[config.mk]
export PLATFORM = asap7
export DESIGN_NAME = fmov_rs
export DESIGN_NICKNAME = d
export VERILOG_FILES = /design/src/rtl/fmov_rs.sv
export SDC_FILE = /design/constraint.sdc
export NUM_CORES = 1
export LEC_CHECK = 0
export ABC_CLOCK_PERIOD_IN_PS = 650
export BUFFER_PORTS_ARGS = -buffer_cell BUFx2_ASAP7_75t_R
export CAP_MARGIN = 30
export CORE_AREA = 1 1 21 21.2
export CORNER = TC
export CTS_CLUSTER_DIAMETER = 5
export DETAILED_ROUTE_END_ITERATION = 10
export DIE_AREA = 0 0 22 22.2
export HOLD_SLACK_MARGIN = 12.0
export PLACE_DENSITY = 0.85
export SYNTH_ARGS = -nofsm -noshare
export SYNTH_HDL_FRONTEND = slang
export SYNTH_SLANG_ARGS = --single-unit
export TNS_END_PERCENT = 50
[constraint.sdc]
# times in ps, capacitances in fF
create_clock -name clk -period 650 [get_ports clk]
set_input_delay 65 -clock clk [delete_from_list [all_inputs] [get_ports clk]]
set_output_delay 65 -clock clk [all_outputs]
set_load 1 [all_outputs]
[src/rtl/fmov_rs.sv]
// Reservation station for FPU sign-move ops (fmov/fneg/fabs/fnabs): wakes on CDB snoop and dispatches oldest-ready.
// Optional flush port and behaviour enabled by defining FMOV_RS_FLUSH_EN.
module fmov_rs #(
  parameter int N_ENTRY   = 4,
  parameter int N_CDB     = 2,
  parameter int ROB_WIDTH = 5,
  parameter int DATA_W    = 32
) (
  input  logic                          clk,
  input  logic                          reset,
  input  logic                          issue_valid,
  output logic                          issue_ready,
  input  logic [1:0]                    issue_op,
  input  logic [ROB_WIDTH-1:0]          issue_tag,
  input  logic                          opd_valid,
  input  logic [ROB_WIDTH-1:0]          opd_tag,
  input  logic [DATA_W-1:0]             opd_data,
  input  logic [N_CDB-1:0]              cdb_valid,
  input  logic [N_CDB*ROB_WIDTH-1:0]    cdb_tag,
  input  logic [N_CDB*DATA_W-1:0]       cdb_data,
  output logic                          req_valid,
  input  logic                          req_ready,
  output logic [ROB_WIDTH-1:0]          req_tag,
  output logic [DATA_W-1:0]             result,
  output logic [$clog2(N_ENTRY+1)-1:0]  occupancy
`ifdef FMOV_RS_FLUSH_EN
  ,
  input  logic                          flush
`endif
);

  localparam int SEL_W = $clog2(N_ENTRY + 1);
  localparam int OCC_W = $clog2(N_ENTRY + 1);

  typedef struct packed {
    logic                 rdy;
    logic [1:0]           op;
    logic [ROB_WIDTH-1:0] tag;
    logic [ROB_WIDTH-1:0] src;
    logic [DATA_W-1:0]    data;
  } ent_t;

  logic flush_w;
`ifdef FMOV_RS_FLUSH_EN
  assign flush_w = flush;
`else
  assign flush_w = 1'b0;
`endif

  function automatic logic [DATA_W-1:0] sign_rule(input logic [1:0] op, input logic [DATA_W-1:0] d);
    logic [DATA_W-1:0] r;
    r = d;
    case (op)
      2'b01:   r[DATA_W-1] = ~d[DATA_W-1];
      2'b10:   r[DATA_W-1] = 1'b0;
      2'b11:   r[DATA_W-1] = 1'b1;
      default: r[DATA_W-1] = d[DATA_W-1];
    endcase
    return r;
  endfunction

  // Descending scan so the lowest-numbered matching bus is the one that sticks.
  function automatic ent_t wake(input ent_t e, input logic [N_CDB-1:0] cv,
                                input logic [N_CDB*ROB_WIDTH-1:0] ct,
                                input logic [N_CDB*DATA_W-1:0] cd);
    ent_t r;
    r = e;
    if (!e.rdy) begin
      for (int c = N_CDB - 1; c >= 0; c--) begin
        if (cv[c] && ct[c*ROB_WIDTH +: ROB_WIDTH] == e.src) begin
          r.rdy  = 1'b1;
          r.data = sign_rule(e.op, cd[c*DATA_W +: DATA_W]);
        end
      end
    end
    return r;
  endfunction

  ent_t                 ent_p0 [N_ENTRY];
  logic [N_ENTRY-1:0]   vld_p0;
  logic [DATA_W-1:0]    result_p1;

  ent_t                 upd [N_ENTRY];
  ent_t                 in_ent;
  ent_t                 ext [N_ENTRY+1];
  logic [N_ENTRY:0]     ext_vld;
  ent_t                 nxt [N_ENTRY];
  logic [N_ENTRY-1:0]   nxt_vld;
  logic [OCC_W-1:0]     occ_n;
  logic                 found;
  logic [SEL_W-1:0]     sel;
  logic [ROB_WIDTH-1:0] sel_tag;
  logic [DATA_W-1:0]    sel_data;
  logic                 dispatch;
  logic                 bypass;
  logic                 in_acc;
  logic                 placed;

  // Stage p0: wakeup and oldest-ready selection over stored entries then the incoming issue
  always_comb begin
    for (int i = 0; i < N_ENTRY; i++) upd[i] = wake(ent_p0[i], cdb_valid, cdb_tag, cdb_data);
    in_ent.rdy  = opd_valid;
    in_ent.op   = issue_op;
    in_ent.tag  = issue_tag;
    in_ent.src  = opd_tag;
    in_ent.data = sign_rule(issue_op, opd_data);
    in_ent      = wake(in_ent, cdb_valid, cdb_tag, cdb_data);

    found    = 1'b0;
    sel      = '0;
    sel_tag  = '0;
    sel_data = '0;
    for (int i = 0; i < N_ENTRY; i++) begin
      if (!found && vld_p0[i] && upd[i].rdy) begin
        found    = 1'b1;
        sel      = SEL_W'(i);
        sel_tag  = upd[i].tag;
        sel_data = upd[i].data;
      end
    end
    if (!found && issue_valid && in_ent.rdy) begin
      found    = 1'b1;
      sel      = SEL_W'(N_ENTRY);
      sel_tag  = in_ent.tag;
      sel_data = in_ent.data;
    end
  end

  assign req_valid   = found && !flush_w;
  assign req_tag     = sel_tag;
  assign dispatch    = req_valid && req_ready;
  assign bypass      = dispatch && (sel == SEL_W'(N_ENTRY));
  assign issue_ready = !flush_w && (dispatch || !vld_p0[N_ENTRY-1]);
  assign in_acc      = issue_valid && issue_ready && !bypass;
  assign result      = result_p1;

  // Accepted issue lands in the first free slot (slot N_ENTRY when full), then the removal shift closes the gap.
  always_comb begin
    placed = 1'b0;
    for (int k = 0; k < N_ENTRY; k++) begin
      ext[k]     = upd[k];
      ext_vld[k] = vld_p0[k];
      if (!vld_p0[k] && !placed) begin
        ext[k]     = in_ent;
        ext_vld[k] = in_acc;
        placed     = 1'b1;
      end
    end
    ext[N_ENTRY]     = in_ent;
    ext_vld[N_ENTRY] = in_acc && !placed;

    occ_n = '0;
    for (int k = 0; k < N_ENTRY; k++) begin
      if (dispatch && !bypass && int'(sel) <= k) begin
        nxt[k]     = ext[k+1];
        nxt_vld[k] = ext_vld[k+1];
      end else begin
        nxt[k]     = ext[k];
        nxt_vld[k] = ext_vld[k];
      end
      if (flush_w) nxt_vld[k] = 1'b0;
      occ_n = occ_n + OCC_W'(nxt_vld[k]);
    end
  end

  // Stage p1: entry state, occupancy and dispatched result
  always_ff @(posedge clk or posedge reset) begin
    if (reset) begin
      vld_p0    <= '0;
      occupancy <= '0;
      result_p1 <= '0;
    end else begin
      vld_p0    <= nxt_vld;
      occupancy <= occ_n;
      if (dispatch) result_p1 <= sel_data;
    end
  end

  always_ff @(posedge clk) begin
    for (int k = 0; k < N_ENTRY; k++) ent_p0[k] <= nxt[k];
  end

endmodule

==> results of run 1 <==
[Yosys cell counts, drive strengths merged]
master / number
AND2: 54
AND3: 32
AND4: 13
AND5: 3
AO21: 109
AO211: 1
AO22: 48
AO221: 23
AO222: 17
AO31: 22
AO32: 43
AOI21: 16
AOI211: 1
AOI22: 155
AOI221: 3
BUF: 175
DFFASRHQN: 39
DFFHQN: 180
FA: 1
INV: 132
MAJ: 2
NAND2: 37
NAND3: 2
NOR2: 38
NOR3: 3
OA21: 42
OA211: 28
OA22: 34
OA222: 69
OA31: 12
OAI21: 9
OAI22: 107
OR2: 10
OR3: 38
OR4: 7
TIEHI: 1
XNOR2: 19
XOR2: 25
[cells by family (layout without fill, tap and decap cells)]
logic type	count (synthesis)	after routing
AO/OA/AOI/OAI	739	739
buffers and inverters	307	426
AND/OR/NAND/NOR	237	237
flip-flops	219	219
XOR/XNOR	44	44
adder cells (fa/ha/maj)	3	3
other	1	39
[metal layers]
layer	up-vias	global-route usage [%]	share of wire [%]	routed length [µm]
M6	4	0.128	0.32	21
M7	-	0.0932	0.061	4
M1	6251	-	-	-
M4	420	5.38	19	1210
M3	2292	32.4	48	3150
M5	24	4.94	5.5	357
M2	9980	33.2	28	1800
[power by group]
part | total (mW) | switching (mW) | internal (mW) | leakage, nW
sequential | 0.948 | 0.149 | 0.799 | 48.5
combinational | 1.71 | 0.932 | 0.780 | 124
clock | 0.492 | 0.180 | 0.312 | 15.0
[per-stage QoR]
stage	instances	power, mW	setup WS, ps	area (µm²)	hold WS (ps)
after floorplan	1588	2.39	120	219	55.2
after global placement	1768	2.60	93.4	226	57.0
after detailed placement	1768	2.63	87.7	226	57.5
after CTS	1853	3.11	46.5	239	12.3
after global routing	1855	3.21	24.4	239	12.4
final	1855	3.15	40.8	239	16.5
[cell type report]
type / instances / area [µm²]
clock inverter: 7 / 1.08
inverter: 132 / 5.77
clock buffer: 59 / 10.2
tap: 148 / 4.32
multi-input combinational: 1023 / 131
tie: 39 / 1.71
sequential: 219 / 67.3
fill: 1877 / 159
timing repair buffer: 228 / 17.5
[what timing repair did]
action	4_1_cts	5_1_grt
endpoints found under the hold margin	55	6
hold buffers	19	2
gates resized for setup	0	0
[final timing paths]
check	startpoint	end	depth (start not counted)
worst min register to register	result[30]	result[30]	1
worst max register to register	ent_p0[1][36]	occupancy[1]	12
max in group asynchronous	reset	result[1]	4
min in group asynchronous	reset	result[13]	4
worst min-delay path	opd_tag[2]	ent_p0[3][34]	3
worst max-delay path	ent_p0[1][36]	req_tag[3]	8
[worst max-delay path, delay by kind of cell, from the launching register on]
kind / cells / cell delay, ps
and+or+nand+nor: 2 / 181
AOI/OAI and AO/OA: 4 / 125
DFF: 1 / 75
xor gates and xnor gates: 1 / 34
buffers and inverters: 1 / 27
[flip-flops by register name (all words and copies together) (netlist names)]
signal and count:
vld_p0 4, occupancy 3, result 32, ent_p0 180
==> out/metrics.csv, run 1 <==
metric;value;unit
most frequent cells in the layout;BUFx2, DFFHQNx1, AOI22x1;
DRC;0;
total congestion overflow;0;
Synth Instances;1550;
Maximum Capacitance Violations;0;
first-pass GRT wire length;9.58;mm
Detail Route Antenna Nets;0;
H-tree levels;2;
routed wire length per instance;3.53;µm
number of global-route vias before repair;17000;
clock tree buffer depth;3;
worst slew pin tran;242;ps
crit start category;flop;
TNS Setup;0;ps
RSZ-0062 raised after global routing;no;
min-delay worst type;in -> reg;
largest net degree at the start of global routing;40;
Initial DRC Count;512;
VDD IR max;0.00595;V
clk_skew;8.60;ps
endpoints failing hold;0;
Clock transition at path regs;15;ps
Critical Path RT;585;ps
share of post-route cells with drive strength above 1;37.1;%
leading cell type in the layout, fill and taps excluded;BUFx2;
P_leak;188;nW
postcts setup bufs;0;
detailed-route via count;19000;
Vias per Instance;10.2;
starting density of the core;54.6;%
synth warn;1;
Core Rows;74;
register area share after synthesis;30.9;%
final wirelength;6.55;mm
Synth top area share;24.1;%
post-synthesis simple-gate area fraction;9.94;%
CTS Root Cell;BUFx4;
CP Cell Sequence;XOR2x2, OA211x2, AOI22x1, AOI21x1, OR4x1, NOR3x2, AOI21x1, BUFx2;
Clk Latency, worst-skew pair;99;ps
Synth area leader;DFFHQNx1;
clk sinks;219;
CP max FO;30;
Setup CP Type;reg -> out;
cell area after synthesis;218;µm²
GRT Overall Usage;15.6;%
Die ar.;488;µm²
drt pass-1 iters;4;
Most common cell on crit path;AOI21x1;
ranking of synthesized cells by area;DFFHQNx1, AOI22x1, OAI22x1;
final core occ;60.0;%
Setup crit end kind;output port;
n_diodes;0;
Ports;167;
outcome;finished clean;
CTS buffer count;36;
synth unique cells;44;
flop2flop setup slack;96;ps
core footprint;398;µm²
complex-gate fraction of the synthesized area;46.7;%
power density over the cells;13200;nW/µm²
Slowest-stage cell, CP;NOR3x2;
xor/xnor cell area share of the yosys netlist;3.25;%
Final min period;609;ps
synthesized area per cell;0.140;µm²
DP HPWL;4.10;mm
Die W;22;µm
# port buffers;166;
CP arrival;544;ps
Final setup viols;0;
P&R area growth vs syn;9.75;%
post-synthesis sequential element count;219;
FMAX;1640;MHz
post-synthesis adder-cell area fraction;0.214;%
Die Height;22.2;µm
fin crit share;93.7;%
TritonCTS clock tree;done;
crit-path max cell delay;98;ps
normalized max-slew margin;24.4;%
largest family of logic cells by synthesized area;compound AO/OA/AOI/OAI gates;
Placer Congestion;0.627;
Final nets;1805;
Max Slew Vio Count;0;
No activity file was read; power rests on OpenSTA's default activity.
==> run 2, diff against run 1 <==
Settings changed: ABC_CLOCK_PERIOD_IN_PS 650 to 580, CORE_AREA 1 1 21 21.2 to 1 1 26.1 26.3, DIE_AREA 0 0 22 22.2 to 0 0 27.1 27.3, PLACE_DENSITY 0.85 to 0.63.
Clock period 650 ps to 580 ps, I/O delays scaled along.
==> run 2 against run 1 <==
Die area up 51%. Clock power up 70%. Critical path depth up 1. First-iteration DRC count down 22%. Global-route usage down 4.1 points. Wire length up 12%. Sequential power up 13%. Combinational power up 13%. Non-clock buffer count up 13. Final cell count up 2.7%. Critical endpoint is now req_tag[4]. Largest cell class unchanged.
==> out/metrics.csv, run 2 (synthesis gave the netlist of run 1 again) <==
metric;value;unit;change
outcome;finished clean;;unchanged
core footprint;629;µm²;was 398 µm²
Clock transition at path regs;12;ps;was 15 ps
CTS Root Cell;BUFx8;;was BUFx4
starting density of the core;34.6;%;was 54.6%
crit-path max cell delay;73;ps;was 98 ps
share of post-route cells with drive strength above 1;37.8;%;was 37.1%
most flop-heavy register;ent_p0;;unchanged
total congestion overflow;0;;unchanged
Die W;27.1;µm;was 22 µm
Cells after DPL;1819;;was 1768
Die ar.;740;µm²;was 488 µm²
Ports;167;;unchanged
# port buffers;166;;unchanged
final wirelength;7.32;mm;was 6.55 mm
Int Pwr;2.37;mW;was 1.89 mW
clk sinks;219;;unchanged
fin crit share;97.3;%;
DP HPWL;4.60;mm;was 4.10 mm
Non-Filler Instances;1906;;was 1855
Slowest-stage cell, CP;DFFHQNx2;;was NOR3x2
clock power share;21.8;%;was 15.6%
drt pass-1 iters;4;;unchanged
H-tree levels;2;;unchanged
CTS buffer count;36;;unchanged
Critical Path RT;522;ps;was 585 ps
Final nets;1818;;was 1805
Pwr Total;3.85;mW;was 3.15 mW
Setup crit end kind;output port;;unchanged
VDD IR max;0.00579;V;was 0.00595 V
max FFs per register;180;;unchanged
clk_skew;8.12;ps;was 8.60 ps
CP top delay family;compound AO/OA/AOI/OAI gates;;was simple AND/OR/NAND/NOR gates
n_diodes;0;;unchanged
Comb pwr share;50.5;%;was 54.3%
P&R area growth vs syn;13.9;%;was 9.75%
part of the power in registers;27.7;%;was 30.1%
Initial DRC Count;401;;was 512
WP buf/inv;1;;unchanged
reg2reg path depth;12;;unchanged
Placer Congestion;0.578;;was 0.627
normalized max-slew margin;30.2;%;was 24.4%
endpoints failing hold;0;;unchanged
TritonCTS clock tree;done;;unchanged
largest net degree at the start of global routing;40;;unchanged
r2r endpoint;occupancy[1];;unchanged
power density over the cells;15500;nW/µm²;was 13200 nW/µm²
CP arrival;506;ps;was 544 ps
Min-Delay Endpoint;ent_p0[3][32];;was ent_p0[3][34]
Clk Latency, worst-skew pair;92;ps;was 99 ps
DRC;0;;unchanged
Max Slew Vio Count;0;;unchanged
most frequent cells in the layout;BUFx2, DFFHQNx1, AOI22x1;;unchanged
Core Rows;93;;was 74
flop2flop setup slack;58;ps;was 96 ps
CP max FO;6;;was 30
min-delay worst type;in -> reg;;unchanged
number of global-route vias before repair;16500;;was 17000
TNS Setup;0;ps;unchanged
sw frac;38.4;%;was 40.0%
worst slew pin tran;223;ps;was 242 ps
Final min period;564;ps;
P_leak;202;nW;was 188 nW
Detail Route Antenna Nets;0;;unchanged
RSZ-0062 raised after global routing;no;;unchanged
WHS;17.6;ps;was 16.5 ps
Vias per Instance;9.86;;was 10.2
crit start category;flop;;unchanged
worst r2r src;ent_p0[1][36];;unchanged
HP Start;opd_tag[0];;was opd_tag[2]
CP Cell Sequence;XOR2x2, OA211x2, AOI22x1, AOI21x1, OR4x2, OR3x1, OA211x2, AOI21x1, BUFx2;;was XOR2x2, OA211x2, AOI22x1, AOI21x1, OR4x1, NOR3x2, AOI21x1, BUFx2
detailed-route via count;18800;;was 19000
WP depth;9;;was 8
Worst Hold Depth;3;;unchanged
routed wire length per instance;3.84;µm;was 3.53 µm
Setup CP Type;reg -> out;;unchanged
first-pass GRT wire length;10.4;mm;was 9.58 mm
postcts setup bufs;0;;unchanged
GRT Overall Usage;11.5;%;was 15.6%
FMAX;1770;MHz;
leading cell type in the layout, fill and taps excluded;BUFx2;;unchanged
Final setup viols;0;;unchanged
Maximum Capacitance Violations;0;;unchanged
clock tree buffer depth;3;;unchanged
Die Height;27.3;µm;was 22.2 µm
Psw;1.48;mW;was 1.26 mW
==> run 2: cell types whose count changed in the layout (fill, tap and decap cells not counted), moves of 2 or more <==
cell / previous run / this run
BUFx4f: 2 / 4
BUFx24: 3 / 5
BUFx4: 6 / 0
INVx3: 3 / 1
BUFx3: 37 / 40
BUFx6f: 4 / 13
BUFx8: 36 / 6
BUFx16f: 0 / 33
==> run 2: worst max-delay path by stage <==
stage	to	slack [ps]	start
detailed placement	occupancy[1]	45	cdb_tag[1]
global route	req_tag[4]	2	ent_p0[1][36]
finish	req_tag[4]	16	ent_p0[1][36]
global placement	occupancy[1]	43	cdb_tag[1]
CTS	req_tag[4]	3	ent_p0[2][35]
floorplan	occupancy[1]	57	cdb_tag[1]
==> run 2: layout make-up <==
type	instances	area, µm²
Sequential cell	219	67.3
Clock inverter	6	1.55
Inverter	132	5.79
Tap cell	186	5.42
Fill cell	2902	381
Timing Repair Buffer	241	19.1
Multi-Input combinational cell	1023	131
Clock buffer	60	16.0
Tie cell	39	1.71
==> run 2: tightest hold or removal path, stage by stage <==
cell,delay [ps]
BUFx2,15
BUFx2,24
AO21x1,24
==> run 2: timing repair <==
action	in CTS	in global routing
hold buffers	21	0
endpoints found under the setup margin	0	6
resized for setup	0	4
hold endpoints to repair	45	0
==> run 2: power groups by stage <==
stage | clock network [mW] | registers, mW | logic, mW
floorplan | 0 | 1.03 | 1.65
global placement | 0 | 1.08 | 1.89
detailed placement | 0 | 1.08 | 1.90
CTS | 0.839 | 1.07 | 1.91
global route | 0.860 | 1.08 | 2.00
finish | 0.838 | 1.07 | 1.94
==> run 2: metrics by stage <==
step | utilization, % | area (µm²) | worst slack, ps
floorplan | - | 219 | 57.0
global placement | 36.3 | 229 | 43.4
detailed placement | 36.3 | 229 | 45.4
CTS | 39.4 | 248 | 3.06
global route | 39.4 | 248 | 2.32
finish | 39.4 | 248 | 15.6
==> run 2: routing by layer <==
layer | vias to the layer above | global-route usage (%) | wire length (µm)
M7 | - | 0 | 0
M6 | 0 | 0 | 3
M5 | 4 | 2.85 | 266
M4 | 249 | 4.11 | 1110
M3 | 1830 | 22.5 | 3390
M2 | 10400 | 26.8 | 2540
M1 | 6278 | - | -
